**src/rtl/spi_register_controller_pkg.sv**
```systemverilog
// Shared types and constants for the SPI register controller.
// Holds the frame length, the register-number type and the FSM state encoding.
package spi_register_controller_pkg;

    localparam int SPI_FRAME_BITS = 24;

    typedef logic [15:0] RegisterNumber_t;

    typedef enum logic [1:0] {
        ST_IDLE   = 2'd0,
        ST_SHIFT  = 2'd1,
        ST_COMMIT = 2'd2
    } SpiCtrlState_t;

endpackage

```
**src/rtl/spi_input_synchronizer.sv**
```systemverilog
// Brings SCLK, CS_n and MOSI into the i_Clock domain and detects SCLK/CS_n edges.
// Edges are suppressed until the pipeline has refilled after reset.
module spi_input_synchronizer #(
    parameter int SYNC_STAGES = 2
) (
    input  logic i_Clock,
    input  logic i_Reset_n,
    input  logic i_SpiSclk,
    input  logic i_SpiCs_n,
    input  logic i_SpiMosi,
    output logic sclk_rise,
    output logic sclk_fall,
    output logic cs_n,
    output logic cs_fall,
    output logic cs_rise,
    output logic mosi
);

    logic [SYNC_STAGES-1:0] sclk_sync_q;
    logic [SYNC_STAGES-1:0] cs_sync_q;
    logic [SYNC_STAGES-1:0] mosi_sync_q;
    logic                   sclk_dly_q;
    logic                   cs_dly_q;
    logic [SYNC_STAGES:0]   valid_q;
    logic                   armed;

    always_ff @(posedge i_Clock or negedge i_Reset_n) begin
        if (!i_Reset_n) begin
            sclk_sync_q <= '0;
            cs_sync_q   <= '1;
            mosi_sync_q <= '0;
            sclk_dly_q  <= 1'b0;
            cs_dly_q    <= 1'b1;
            valid_q     <= '0;
        end else begin
            sclk_sync_q <= {sclk_sync_q[SYNC_STAGES-2:0], i_SpiSclk};
            cs_sync_q   <= {cs_sync_q[SYNC_STAGES-2:0], i_SpiCs_n};
            mosi_sync_q <= {mosi_sync_q[SYNC_STAGES-2:0], i_SpiMosi};
            sclk_dly_q  <= sclk_sync_q[SYNC_STAGES-1];
            cs_dly_q    <= cs_sync_q[SYNC_STAGES-1];
            valid_q     <= {valid_q[SYNC_STAGES-1:0], 1'b1};
        end
    end

    // A CS_n held low across reset release must not look like a fresh frame start.
    assign armed     = valid_q[SYNC_STAGES];
    assign sclk_rise = armed &  sclk_sync_q[SYNC_STAGES-1] & ~sclk_dly_q;
    assign sclk_fall = armed & ~sclk_sync_q[SYNC_STAGES-1] &  sclk_dly_q;
    assign cs_fall   = armed & ~cs_sync_q[SYNC_STAGES-1]   &  cs_dly_q;
    assign cs_rise   = armed &  cs_sync_q[SYNC_STAGES-1]   & ~cs_dly_q;
    assign cs_n      = cs_sync_q[SYNC_STAGES-1];
    assign mosi      = mosi_sync_q[SYNC_STAGES-1];

endmodule

```
**src/rtl/spi_register_controller.sv**
```systemverilog
// SPI mode-0 slave that turns 24-bit frames into synth register writes and
// returns the most recent synth sample on MISO.
//
// state     | meaning
// ST_IDLE   | waiting for a CS_n falling edge
// ST_SHIFT  | receiving bits, counting SCLK rising edges
// ST_COMMIT | issuing the register write for a complete frame
module spi_register_controller
    import spi_register_controller_pkg::*;
#(
    parameter int SYNC_STAGES = 2
) (
    input  logic                  i_Clock,
    input  logic                  i_Reset_n,
    input  logic                  i_SpiSclk,
    input  logic                  i_SpiCs_n,
    input  logic                  i_SpiMosi,
    output logic                  o_SpiMiso,
    input  logic signed [15:0]    i_Sample,
    input  logic                  i_SampleReady,
    output logic                  o_RegisterWriteEnable,
    output logic [15:0]           o_RegisterWriteNumber,
    output logic [7:0]            o_RegisterWriteValue,
    output logic                  o_FrameError
);

    logic sclk_rise, sclk_fall, cs_n, cs_fall, cs_rise, mosi;

    spi_input_synchronizer #(
        .SYNC_STAGES (SYNC_STAGES)
    ) u_sync (
        .i_Clock   (i_Clock),
        .i_Reset_n (i_Reset_n),
        .i_SpiSclk (i_SpiSclk),
        .i_SpiCs_n (i_SpiCs_n),
        .i_SpiMosi (i_SpiMosi),
        .sclk_rise (sclk_rise),
        .sclk_fall (sclk_fall),
        .cs_n      (cs_n),
        .cs_fall   (cs_fall),
        .cs_rise   (cs_rise),
        .mosi      (mosi)
    );

    SpiCtrlState_t               state_q, state_d;
    logic [4:0]                  cnt_q, cnt_d;
    logic [SPI_FRAME_BITS-1:0]   rx_q, rx_d;
    logic [SPI_FRAME_BITS-1:0]   miso_q, miso_d;
    logic [15:0]                 hold_q, hold_d;
    logic                        we_q, we_d;
    RegisterNumber_t             num_q, num_d;
    logic [7:0]                  val_q, val_d;
    logic                        ferr_q, ferr_d;

    always_ff @(posedge i_Clock or negedge i_Reset_n) begin
        if (!i_Reset_n) begin
            state_q <= ST_IDLE;
            cnt_q   <= '0;
            rx_q    <= '0;
            miso_q  <= '0;
            hold_q  <= '0;
            we_q    <= 1'b0;
            num_q   <= '0;
            val_q   <= '0;
            ferr_q  <= 1'b0;
        end else begin
            state_q <= state_d;
            cnt_q   <= cnt_d;
            rx_q    <= rx_d;
            miso_q  <= miso_d;
            hold_q  <= hold_d;
            we_q    <= we_d;
            num_q   <= num_d;
            val_q   <= val_d;
            ferr_q  <= ferr_d;
        end
    end

    always_comb begin
        state_d = state_q;
        cnt_d   = cnt_q;
        rx_d    = rx_q;
        miso_d  = miso_q;
        hold_d  = i_SampleReady ? i_Sample : hold_q;
        we_d    = 1'b0;
        num_d   = num_q;
        val_d   = val_q;
        ferr_d  = 1'b0;

        unique case (state_q)
            ST_IDLE: begin
                if (cs_fall) begin
                    state_d = ST_SHIFT;
                    cnt_d   = '0;
                    miso_d  = {hold_q, 8'h00};
                end
            end
            ST_SHIFT: begin
                if (cnt_q == 5'(SPI_FRAME_BITS)) begin
                    state_d = ST_COMMIT;
                end else if (cs_rise) begin
                    state_d = ST_IDLE;
                    ferr_d  = (cnt_q != '0);
                end else begin
                    if (sclk_rise) begin
                        rx_d  = {rx_q[SPI_FRAME_BITS-2:0], mosi};
                        cnt_d = cnt_q + 5'd1;
                    end
                    // The trailing fall of the previous frame must not eat the new MSB.
                    if (sclk_fall && cnt_q != '0) begin
                        miso_d = {miso_q[SPI_FRAME_BITS-2:0], 1'b0};
                    end
                end
            end
            ST_COMMIT: begin
                we_d  = 1'b1;
                num_d = rx_q[23:8];
                val_d = rx_q[7:0];
                cnt_d = '0;
                if (!cs_n) begin
                    state_d = ST_SHIFT;
                    miso_d  = {hold_q, 8'h00};
                end else begin
                    state_d = ST_IDLE;
                end
            end
            default: state_d = ST_IDLE;
        endcase
    end

    assign o_SpiMiso             = miso_q[SPI_FRAME_BITS-1];
    assign o_RegisterWriteEnable = we_q;
    assign o_RegisterWriteNumber = num_q;
    assign o_RegisterWriteValue  = val_q;
    assign o_FrameError          = ferr_q;

endmodule
```
**config.mk**
```make
export PLATFORM = ihp-sg13g2
export DESIGN_NAME = spi_register_controller
export DESIGN_NICKNAME = d
export VERILOG_FILES = /design/src/rtl/spi_register_controller_pkg.sv /design/src/rtl/spi_input_synchronizer.sv /design/src/rtl/spi_register_controller.sv
export SDC_FILE = /design/constraint.sdc
export NUM_CORES = 1
export LEC_CHECK = 0
export ABC_AREA = 1
export BUFFER_PORTS_ARGS = -buffer_cell sg13g2_buf_1
export CAP_MARGIN = 20
export CORE_ASPECT_RATIO = 1.4
export CORE_MARGIN = 35
export CORE_UTILIZATION = 30
export CTS_BUF_LIST = sg13g2_buf_16
export DETAILED_ROUTE_END_ITERATION = 8
export PLACE_DENSITY = 0.5
export SLEW_MARGIN = 20
export SYNTH_ARGS = -nofsm -noshare
export SYNTH_HDL_FRONTEND = slang
export SYNTH_SLANG_ARGS = --single-unit
```
**constraint.sdc**
```tcl
create_clock -name i_Clock -period 1.25 [get_ports i_Clock]
set_input_delay 0.25 -clock i_Clock [delete_from_list [all_inputs] [get_ports i_Clock]]
set_output_delay 0.25 -clock i_Clock [all_outputs]
set_load 0.01 [all_outputs]
```
Yosys cells after proc, flatten, opt, wreduce, memory -nomap -nowiden
Index checks and enable logic that the tools add are counted.
{"block": "word_totals", "output_inout_bits": 27, "input_bits": 22, "reg_bits": 108, "word_cells": 68}
{"block": "classes", "eq_ne": 10, "bitwise_logic": 14, "muxes": 20, "n_addsub": 1, "n_reduce_logical": 8}
{"op": "24-bit two-way mux", "n": 5}
{"op": "24-bit one-hot mux with 3 select lines", "n": 1}
{"op": "5-bit two-way mux", "n": 4}
{"op": "5-bit one-hot mux with 3 select lines", "n": 1}
{"op": "2-bit inequality test, second input constant", "n": 6}
{"op": "1-bit bitwise AND", "n": 8}
{"op": "2-bit two-way mux", "n": 3}
{"op": "1-bit inverter", "n": 6}
{"op": "2-bit one-hot mux with 3 select lines", "n": 1}
{"op": "6-bit AND reduction", "n": 1}
{"op": "5-bit by 1-bit adder with 5-bit output, second input constant", "n": 1}
{"op": "5-bit equality test, second input constant", "n": 1}
{"op": "1-bit two-way mux", "n": 5}
{"op": "5-bit AND reduction", "n": 1}
{"op": "5-bit nonzero test", "n": 1}
{"op": "4-bit AND reduction", "n": 1}
{"op": "3-bit inequality test, second input constant", "n": 1}
{"op": "3-bit nonzero test", "n": 1}
{"op": "2-bit by 1-bit equality test with 1-bit output, second input constant", "n": 1}
{"op": "2-bit equality test, second input constant", "n": 1}
{"op": "2-bit logical NOT", "n": 1}
{"op": "2-bit AND reduction", "n": 1}
{"op": "1-bit logical AND", "n": 1}

Logic depth before layout (Yosys ltp)
Gate-level depths: netlist of run 1.
{"block": "depth", "depth_word": 8, "mapped_depth": 10, "mapped_depth_nobuf": 8}

By module
From an unflattened synthesis of run 1, not the netlist that was laid out.
{"block": "unflattened", "cells_unflattened": 407, "area_unflattened_um2": 7600.5}
{"module": "spi_register_controller", "seq_area_each_um2": 4360.0, "n_inst": 1, "cells_per_inst": 382, "area_each_um2": 6934.6}
{"module": "spi_input_synchronizer", "seq_area_each_um2": 538.9, "n_inst": 1, "cells_per_inst": 25, "area_each_um2": 665.9}

Worst setup path after synthesis of run 1
OpenSTA, ideal clock, no wires.
{"block": "synth_timing", "path_type": "reg-to-reg", "startpoint": "register cnt_q[3]", "endpoint": "register rx_q[23]", "setup_ns": 0.123, "slack_ns": 0.290, "required_ns": 1.127, "arrival_time_ns": 0.837, "path_buffers": 3, "period_less_slack_ns": 0.960, "stages_incl_launch_ff": 9, "path_cell_list": "dfrbpq_1 > nand2_1 > inv_1 > nand3_1 > nand4_1 > buf_1 > buf_4 > buf_4 > a21oi_1"}
{"block": "synth_via", "elab_chain_len": 3}
{"element": "from (decl)", "line": "spi_register_controller.sv:46", "text": "logic [4:0] cnt_q, cnt_d;"}
{"element": "from (signal assigned)", "line": "spi_register_controller.sv:68", "text": "cnt_q <= cnt_d;"}
{"element": "5-bit equality test", "line": "spi_register_controller.sv:99", "text": "if (cnt_q == 5'(SPI_FRAME_BITS)) begin"}
{"element": "1-bit inverter (no source line)"}
{"element": "4-bit AND reduction (no source line)"}
{"element": "to (signal assigned)", "line": "spi_register_controller.sv:69", "text": "rx_q <= rx_d;"}
{"element": "to (decl)", "line": "spi_register_controller.sv:47", "text": "logic [SPI_FRAME_BITS-1:0] rx_q, rx_d;"}
No other way between the ends.
A chain may end at the register's enable or synchronous reset.

Worst setup path in the final report of run 1
{"block": "layout_timing", "startpoint": "register cnt_q[4]", "endpoint": "register cnt_q[1]"}
{"block": "layout_via", "elab_chain_len": 3}
{"element": "5-bit equality test", "line": "spi_register_controller.sv:99"}
{"element": "2-bit inequality test (no source line)"}
{"element": "5-bit AND reduction (no source line)"}
No other way between the ends.

==> reports/metrics.csv, run 1 <==
metric,value,unit
synth.largest_area_cell,dfrbpq_1,
ys_warn_count,1,
start_kind,flip-flop,
place_congestion,0.5003,
drv_fanout,1,
fp-row-count,48,
critPathMaxFanout,5,
yosysSeqAreaShare,65.38,%
synth_nets,428,
avgSynthCellArea,18.46,um2
period_share,89.42,%
cts_sinks,100,
numCtsBuffers,17,
via_per_inst,5.397,
layout-drive-gt1-share,8.253,%
drtPass1Iterations,4,
rsz0062_at_grt,no,
timing.final.ws_setup,132.3,ps
ant_nets,0,
final_nets,533,
drv_slew,0,
min_period,1118,ps
hold_buffers,0,
synth_seq_cells,100,
max_cap_violations,0,
setup-violations-final,0,
grt_usage,3.172,%
initial_core_util,30.95,%
finalSetupTns,0,ps
cts_root_buf,buf_16,
crit_required,1340,ps
coreArea,0.02421,mm2
pin_count,49,
pre_cts_ws,15.46,ps
taps,0,
antenna_cells,0,
p_total,9.399,mW
worstSkewPairLatency,230,ps
dpl.hpwl,9348,um
ir_drop,10.76,mV
h-tree-depth,4,
grt_max_degree,17,
area_growth_syn_to_layout,19.90,%
vias,2812,
wl_per_cell,22.62,um
wirelength,11790,um
synth.top_cell.area_share,65.38,%
fmax,0.8947,GHz
cts_tree,built,
powerDensity,1046,mW/mm2
antenna_found_initial,0,
final.setup_skew,22.47,ps
path_clk_slew,30,ps
yosys-top-cells-area,"dfrbpq_1, nand2_1, a21oi_1",
worstMarginPinSlew,277.2,ps
drt-initial-drc-count,43,
numPortBuffers,48,
arrival,1210,ps
holdCritPathClass,in -> reg,
status,finished with violations,
die_h,257,um
drcViolationCount,0,
violations,fanout limit,
cellLeakagePower,1003,nW
slew_headroom,88.94,%
cp-end-kind,flip-flop,
syn-cell-area,0.007493,mm2
dieArea,0.05232,mm2
globalRoute.totalOverflow,0,
die_w,203.6,um
finalHoldViolations,0,
grt_pass1_wl,18900,um
synth_cell_types,23,
clockBufferDepth,2,
syn_inst,406,
whs,113.8,ps
grt_pass1_vias,2963,
path_class,reg -> reg,
-- metrics by stage --
step	area, um2	instances	util, %
finish	8985	521	37.11
global placement	8121	491	33.54
detailed placement	8121	491	33.54
CTS	8958	520	37.00
global route	8985	521	37.11
floorplan	7493	406	-
-- timing repair --
action,in CTS,in global routing
resized for setup,0,4
pin swaps,1,0
setup buffers,0,1
setup endpoints to repair,3,32
-- kinds of logic after synthesis --
group,count (synthesis),share of synthesized area (%)
mux,15,3.632
other cells,1,0.09685
compound gates,67,8.184
simple gates,163,16.88
flops,100,65.38
xor+xnor,1,0.1937
buf+inv,59,5.642
-- where the power goes --
part	total, mW	switching (mW)	internal, mW
clock	2.93	0.940	1.99
combinational	0.968	0.588	0.380
sequential	5.50	0.226	5.27
total	9.40	1.75	7.64
-- area by class of cell --
class	count	area, um2
tie	1	7.258
inverter	38	217.7
clock buffer	17	771.1
timing repair buffer	107	856.4
sequential	100	4899
multi-input combinational	246	2168
fill	1522	15230
clock inverter	12	65.32
-- sequential cells by signal, indices dropped and copies added (netlist names), 3 cells and up --
| signal | flops |
|---|---|
| hold_q | 16 |
| miso_q | 16 |
| o_RegisterWriteNumber | 16 |
| rx_q | 24 |
| o_RegisterWriteValue | 8 |
| cnt_q | 5 |
| u_sync.valid_q | 3 |
-- cells in the mapped netlist --
cell      number
a21oi_1       39
a21oi_2        1
and3_1         1
buf_1         12
buf_2          4
buf_4          4
buf_8          1
dfrbpq_1     100
inv_1         36
inv_4          2
mux2_1        15
nand2_1       77
nand2_2        2
nand2b_1       1
nand3_1       26
nand4_1        1
nor2_1        48
nor2_2         1
nor3_1         5
nor4_1         1
o21ai_1       27
tiehi          1
xnor2_1        1
-- placed cells by master (no fill, tap or decap), drive strengths merged, types with 5 or more instances in the layout --
| cell type | synthesis | layout |
|---|---|---|
| a21oi | 40 | 40 |
| buf | 21 | 124 |
| dfrbpq | 100 | 100 |
| inv | 38 | 50 |
| mux2 | 15 | 15 |
| nand2 | 79 | 79 |
| nand3 | 26 | 26 |
| nor2 | 49 | 49 |
| nor3 | 5 | 5 |
| o21ai | 27 | 27 |
-- layer usage --
metal	vias up	share of wire [%]	track usage (%)	routed length (um)
Metal1	1619	-	-	-
Metal2	1187	51	7.478	6034
Metal3	6	49	5.416	5739
Metal4	0	0.10	0	12
Metal5	-	0	0	0
-- critical path: stages, from the launching register on --
cell      delay (ps)
dfrbpq_1         210
nand2_1           90
inv_1             40
nand3_1          120
nand3_1           90
nand2_2          100
buf_1            130
buf_1            110
nand3_1           60
nand2_1           60
-- final timing paths --
path	startpoint	to	slack, ps	cells after the start
min	i_SpiMosi	u_sync.mosi_sync_q[0]$_DFF_PN0_	110	1
min in group asynchronous	i_Reset_n	hold_q[14]$_DFFE_PN0P_	450	1
max	cnt_q[4]$_DFFE_PN0P_	cnt_q[1]$_DFFE_PN0P_	130	9
min reg2reg	u_sync.mosi_sync_q[0]$_DFF_PN0_	u_sync.mosi_sync_q[1]$_DFF_PN0_	190	0
max in group asynchronous	i_Reset_n	rx_q[22]$_DFFE_PN0P_	500	3
max reg2reg	cnt_q[4]$_DFFE_PN0P_	cnt_q[1]$_DFFE_PN0P_	130	9
No activity file was read; power rests on OpenSTA's default activity.
==> run 2: changes to the inputs <==
--- a/config.mk
+++ b/config.mk
@@ -5,7 +5,6 @@
 export SDC_FILE = /design/constraint.sdc
 export NUM_CORES = 1
 export LEC_CHECK = 0
-export ABC_AREA = 1
 export BUFFER_PORTS_ARGS = -buffer_cell sg13g2_buf_1
 export CAP_MARGIN = 20
 export CORE_ASPECT_RATIO = 1.4
==> run 2 against run 1 <==
- global-route usage is 0.21 points lower
- the flow still finishes with violations (fanout limit)
- synthesized cell count fell by 33%
- combinational power shrank 18%
- clock skew shrank 17 ps
- core utilization shrank 0.54 points
- critical path type unchanged
- count of clock-buffer cells in the layout is the same
- total power fell by 6.5%
- sequential cell count did not move
- routed wire length shrank 8.0%
- design area down 1.8%
- critical endpoint is now miso_q[23]$_DFFE_PN0P_
==> reports/metrics.csv, run 2 <==
metric,value,unit,change
drv_slew,0,,unchanged
die_h,256.7,um,-0.11%
worstMarginPinSlew,291.7,ps,+14.48 ps
rsz0062_at_grt,no,,
dpl.hpwl,8457,um,-9.5%
clockBufferDepth,2,,unchanged
period_share,92.74,%,+3.3 points
layout-drive-gt1-share,12.90,%,+4.6 points
syn_inst,272,,-33%
largest_register_ffs,24,,unchanged
dieArea,0.05220,mm2,-0.22%
via_per_inst,5.774,,+7.0%
setup-violations-final,0,,unchanged
fillers,1460,,-4.1%
drv_fanout,1,,unchanged
yosysSeqAreaShare,65.58,%,+0.21 points
final_cell_mix,"dfrbpq_1, mux2_1, buf_1, inv_1, buf_16",,
regArea,0.004899,mm2,unchanged
cts_setup_buffers,0,,unchanged
grt_usage,2.964,%,-0.21 points
grt_pass1_wl,16860,um,-11%
h-tree-depth,4,,unchanged
avgSynthCellArea,27.46,um2,+49%
wl_per_cell,29.15,um,+29%
min_period,1159,ps,+41.46 ps
synth_cell_types,32,,+39%
ys_top_cells_by_count,"dfrbpq_1, mux2_1, inv_1",,
wirelength,10840,um,-8.0%
synth_comb_area_leader,multiplexers,,
holdCritPathClass,in -> reg,,
fp-row-count,48,,unchanged
cts_tree,built,,
final_nets,384,,-28%
grt_max_degree,17,,unchanged
synth_compound_area_share,2.280,%,-5.9 points
place_congestion,0.5113,,+2.2%
cp-end-kind,flip-flop,,
start_kind,flip-flop,,
critPathMaxFanout,6,,+1
final.setup_skew,5.082,ps,-17.38 ps
final_common_cell,dfrbpq_1,,
crit_start,cnt_q[4]$_DFFE_PN0P_,,
ys_warn_count,1,,unchanged
finalSetupTns,0,ps,unchanged
top_register,rx_q,,
finalHoldViolations,0,,unchanged
drcViolationCount,0,,unchanged
r2r-end,miso_q[23]$_DFFE_PN0P_,,
coreArea,0.02412,mm2,-0.36%
dp_cells,343,,-30%
worstSkewPairLatency,210,ps,-20 ps
globalRoute.totalOverflow,0,,unchanged
fmax,0.8627,GHz,-3.6%
arrival,1250,ps,+40 ps
crit_end,miso_q[23]$_DFFE_PN0P_,,
p_total,8.790,mW,-6.5%
rr_worst_depth,6,,-3
powerDensity,996.4,mW/mm2,-4.7%
final_cells,372,,-29%
max_cap_violations,0,,unchanged
drtPass1Iterations,4,,unchanged
path_clk_slew,30,ps,about the same
grt_pass1_vias,2440,,-18%
synth_mux_area_share,23.32,%,+20 points
numPortBuffers,48,,unchanged
synth.largest_area_cell,dfrbpq_1,,
synth.top_cell.area_share,65.58,%,+0.21 points
synth_xor_area_share,0.1943,%,+0.00062 points
pin_count,49,,unchanged
die_w,203.4,um,-0.10%
synth-simple-area-share,4.591,%,-12 points
cellLeakagePower,1020,nW,+1.7%
taps,0,,unchanged
antenna_found_initial,0,,unchanged
vias,2148,,-24%
reg2reg_from,cnt_q[4]$_DFFE_PN0P_,,
reg2reg_setup_slack,90,ps,-40 ps
yosysMostFrequentCell,dfrbpq_1,,
ir_drop,13.85,mV,+29%
antenna_cells,0,,unchanged
slew_headroom,88.37,%,-0.58 points
synthFlopType,dfrbpq_1,,
synth_seq_cells,100,,unchanged
status,finished with violations,,
numCtsBuffers,17,,unchanged
cts_root_buf,buf_16,,
area_growth_syn_to_layout,18.10,%,
violations,fanout limit,,
initial_core_util,30.96,%,about the same
synth_nets,294,,-31%
crit_required,1350,ps,about the same
drt-initial-drc-count,48,,+12%
cts_sinks,100,,unchanged
syn-cell-area,0.007470,mm2,-0.31%
ant_nets,0,,unchanged
path_class,reg -> reg,,
yosys-top-cells-area,"dfrbpq_1, mux2_1, buf_16",,
multiInputGateArea,0.002270,mm2,+4.7%
run 2: changes by cell type after synthesis, moves of 25 or more:
cell | previous run | this run
nor2_1 | 48 | 4
mux2_1 | 15 | 96
nand3_1 | 26 | 1
inv_1 | 36 | 8
a21oi_1 | 39 | 5
nand2_1 | 77 | 5
run 2: area by class of cell:
cell class,count,share of cell area (%)
Clock buffer,17,8.741
Clock inverter,12,0.7404
Inverter,9,0.6170
Multi-Input combinational cell,148,25.73
Sequential cell,100,55.53
Tie cell,1,0.08227
Timing Repair Buffer,85,8.556
run 2: where the power goes:
group / internal (mW) / switching (mW) / total [mW]
Clock: 1.99 / 0.928 / 2.92
Combinational: 0.498 / 0.291 / 0.789
Sequential: 4.90 / 0.178 / 5.08
Total: 7.39 / 1.40 / 8.79
run 2: cells by family after synthesis:
group                  after synthesis
XOR/XNOR                             1
buffers and inverters               23
other                                1
multiplexers                        96
flip-flops                         100
AND/OR/NAND/NOR                     34
AO/OA/AOI/OAI                       17
run 2: how the worst min path moves through the flow:
stage	startpoint	end	depth (start not counted)
4_1_cts	i_SpiSclk	u_sync.sclk_sync_q[0]$_DFF_PN0_	1
6_report	i_SpiSclk	u_sync.sclk_sync_q[0]$_DFF_PN0_	1
2_1_floorplan	u_sync.cs_sync_q[0]$_DFF_PN1_	u_sync.cs_sync_q[1]$_DFF_PN1_	0
3_3_place_gp	u_sync.valid_q[1]$_DFF_PN0_	u_sync.valid_q[2]$_DFF_PN0_	0
3_5_place_dp	u_sync.sclk_sync_q[0]$_DFF_PN0_	u_sync.sclk_sync_q[1]$_DFF_PN0_	0
5_1_grt	i_SpiSclk	u_sync.sclk_sync_q[0]$_DFF_PN0_	1
run 2: critical path, stage by stage, from the launching register on:
cell      delay [ps]
dfrbpq_1         210
xor2_1           170
or4_1            120
nand4_1          140
buf_8            130
buf_2            120
mux2_1           150
run 2: through the flow:
step / utilization [%] / area, um2 / setup WS, ps / hold slack [ps]
floorplan: - / 7470 / 237.5 / 183.6
global placement: 33.09 / 7983 / 55.06 / 185.9
detailed placement: 33.09 / 7983 / 59.16 / 187.3
CTS: 36.56 / 8820 / 35.29 / 97.09
global route: 36.57 / 8822 / 1.547 / 95.52
finish: 36.57 / 8822 / 90.81 / 121.2
run 2: layer usage:
metal   vias up  GRT usage, %  wire length [um]
Metal2      900         6.664              5438
Metal4        0             0                32
Metal5        -             0                 0
Metal1     1236             -                 -
Metal3       12         5.301              5373
run 2: timing repair:
action                                  4_1_cts  5_1_grt
endpoints found under the setup margin        0        9
hold buffers                                  0        0
gates resized for setup                       0        1
==> run 3: changes to the inputs <==
--- a/config.mk
+++ b/config.mk
@@ -5,14 +5,14 @@
 export SDC_FILE = /design/constraint.sdc
 export NUM_CORES = 1
 export LEC_CHECK = 0
-export BUFFER_PORTS_ARGS = -buffer_cell sg13g2_buf_1
 export CAP_MARGIN = 20
 export CORE_ASPECT_RATIO = 1.4
 export CORE_MARGIN = 35
 export CORE_UTILIZATION = 30
 export CTS_BUF_LIST = sg13g2_buf_16
 export DETAILED_ROUTE_END_ITERATION = 8
-export PLACE_DENSITY = 0.5
+export DONT_BUFFER_PORTS = 1
+export PLACE_DENSITY = 0.47
 export SLEW_MARGIN = 20
 export SYNTH_ARGS = -nofsm -noshare
 export SYNTH_HDL_FRONTEND = slang
==> run 3 against run 2 <==
- the flow still finishes with violations (fanout limit)
- hold slack worse by 55 ps
- clock power hardly changed
- sequential share of layout area is 3.9 points higher
- via count is 9.9% lower
==> reports/metrics.csv, run 3 (synthesis results as in run 2) <==
metric,value,unit,change
top_register,rx_q,,
worstSkewPairLatency,220,ps,about the same
antenna_cells,0,,unchanged
grt_max_degree,101,,+84
min_period,1166,ps,+6.464 ps
p_switching,1.353,mW,-3.2%
drcViolationCount,0,,unchanged
violations,fanout limit,,
start_kind,flip-flop,,
p_clk_share,33.6,%,+0.4 points
fmax,0.8579,GHz,-0.55%
cp-end-kind,flip-flop,,
stdcell_area,0.008241,mm2,-6.6%
powerDensity,1055,mW/mm2,+5.9%
finalSetupTns,0,ps,unchanged
status,finished with violations,,
layout-drive-gt1-share,10.13,%,-2.8 points
combinationalPowerShare,7.9,%,-1.1 points
slew_headroom,89.26,%,+0.90 points
area_growth_syn_to_layout,10.32,%,
hold_start,i_SpiSclk,,
dpl_cell_area,0.007385,mm2,-7.5%
numPortBuffers,0,,-100%
timing.final.ws_setup,84.34,ps,-6.464 ps
final.setup_skew,10.03,ps,+4.949 ps
globalRoute.totalOverflow,0,,unchanged
ant_nets,0,,unchanged
fp-row-count,48,,unchanged
wirelength,10580,um,-2.5%
dieArea,0.05220,mm2,unchanged
whs,66.14,ps,-55.02 ps
cts_root_buf,buf_16,,
cts_tree,built,,
ir_drop,9.038,mV,-35%
coreArea,0.02412,mm2,unchanged
path_class,reg -> reg,,
initial_core_util,30.96,%,unchanged
crit_required,1340,ps,about the same
path_clk_slew,30,ps,about the same
sw_frac_of_total,15.56,%,-0.35 points
clockBufferDepth,2,,unchanged
hold_buffers,0,,unchanged
taps,0,,unchanged
largest_register_ffs,24,,unchanged
finalHoldViolations,0,,unchanged
final_cell_mix,"dfrbpq_1, mux2_1, inv_1, buf_16, buf_1",,
post-route-util,34.16,%,-2.4 points
max_cap_violations,0,,unchanged
holdCritPathClass,in -> reg,,
arrival,1250,ps,about the same
drt-initial-drc-count,74,,+54%
die_w,203.4,um,unchanged
grt_pass1_vias,2201,,-9.8%
pre_cts_ws,24.46,ps,-34.71 ps
vias,1935,,-9.9%
h-tree-depth,4,,unchanged
cts_sinks,100,,unchanged
via_per_inst,6.324,,+9.5%
drv_fanout,1,,unchanged
reg2reg_from,cnt_q[1]$_DFFE_PN0P_,,
cp_slowest_cell,dfrbpq_1,,
worstMarginPinSlew,269.2,ps,-22.46 ps
path_buf_inv,2,,unchanged
sequentialPowerShare,58.5,%,+0.7 points
critPathMaxFanout,8,,+2
final_common_cell,dfrbpq_1,,
critPathTopFamily,simple AND/OR/NAND/NOR gates,,
die_h,256.7,um,unchanged
cellLeakagePower,1052,nW,+3.1%
period_share,93.25,%,+0.52 points
numCtsBuffers,17,,unchanged
pin_count,49,,unchanged
place_congestion,0.5142,,+0.57%
dpl.hpwl,7546,um,-11%
drtPass1Iterations,2,,-2
wl_per_cell,34.57,um,+19%
antenna_found_initial,0,,unchanged
crit_chain,or2_1 > or4_1 > nand4_1 > buf_4 > buf_2 > mux2_1,,
slowest_delay,210,ps,about the same
drv_slew,0,,unchanged
grt_pass1_wl,16240,um,-3.7%
internal_power,7.344,mW,-0.64%
grt_usage,2.865,%,-0.10 points
final_nets,318,,-17%
setup-violations-final,0,,unchanged
crit_start,cnt_q[1]$_DFFE_PN0P_,,
==> run 3: changes by cell type in the layout (fill, tap and decap cells not counted) <==
cell / previous run / this run
buf_4: 6 / 1
buf_8: 4 / 1
buf_1: 59 / 10
buf_2: 16 / 7
==> run 3: worst reg2reg max path: stages (launching register included) <==
cell      delay [ps]
dfrbpq_1         210
or2_1            120
or4_1            200
nand4_1           60
buf_4            110
buf_2            150
mux2_1           190
==> run 3: per-layer routing <==
metal / vias up / track usage [%] / routed length, um
Metal1: 1103 / - / -
Metal3: 8 / 4.935 / 5182
Metal5: - / 0 / 0
Metal2: 824 / 6.681 / 5341
Metal4: 0 / 0 / 52
==> run 3: layout make-up <==
type                            count  area (um2)
Fill cell                        1470       15880
Sequential cell                   100        4899
Multi-Input combinational cell    148        2270
Clock buffer                       17       771.1
Timing Repair Buffer               19       174.2
Clock inverter                     12       65.32
Inverter                            9       54.43
Tie cell                            1       7.258
==> run 3: power groups by stage <==
stage | registers, mW | clock network, mW | logic (mW)
2_1_floorplan | 5.05 | 0 | 0.640
3_3_place_gp | 5.13 | 0 | 0.666
3_5_place_dp | 5.12 | 0 | 0.679
4_1_cts | 5.10 | 3.00 | 0.677
5_1_grt | 5.14 | 3.10 | 0.753
6_report | 5.09 | 2.93 | 0.686
==> run 3: what timing repair did <==
| action | CTS | global route |
|---|---|---|
| setup buffers | 0 | 1 |
| endpoints found under the setup margin | 0 | 16 |
| resized for setup | 0 | 3 |
==> run 3: through the flow <==
step                      total power [mW]  cells
after floorplan                      5.693    272
after global placement               5.794    276
after detailed placement             5.802    276
after CTS                            8.775    305
after global routing                 8.990    306
final                                8.698    306
==> run 3: path summary, 6_finish.rpt <==
check / end / slack (ps) / cells after the start
min: u_sync.sclk_sync_q[0]$_DFF_PN0_ / 70 / 0
max reg2reg: miso_q[13]$_DFFE_PN0P_ / 80 / 6
max in group asynchronous: rx_q[23]$_DFFE_PN0P_ / 1030 / 0
min in group asynchronous: hold_q[7]$_DFFE_PN0P_ / 150 / 0
max: miso_q[13]$_DFFE_PN0P_ / 80 / 6
min reg2reg: u_sync.cs_sync_q[1]$_DFF_PN1_ / 190 / 0
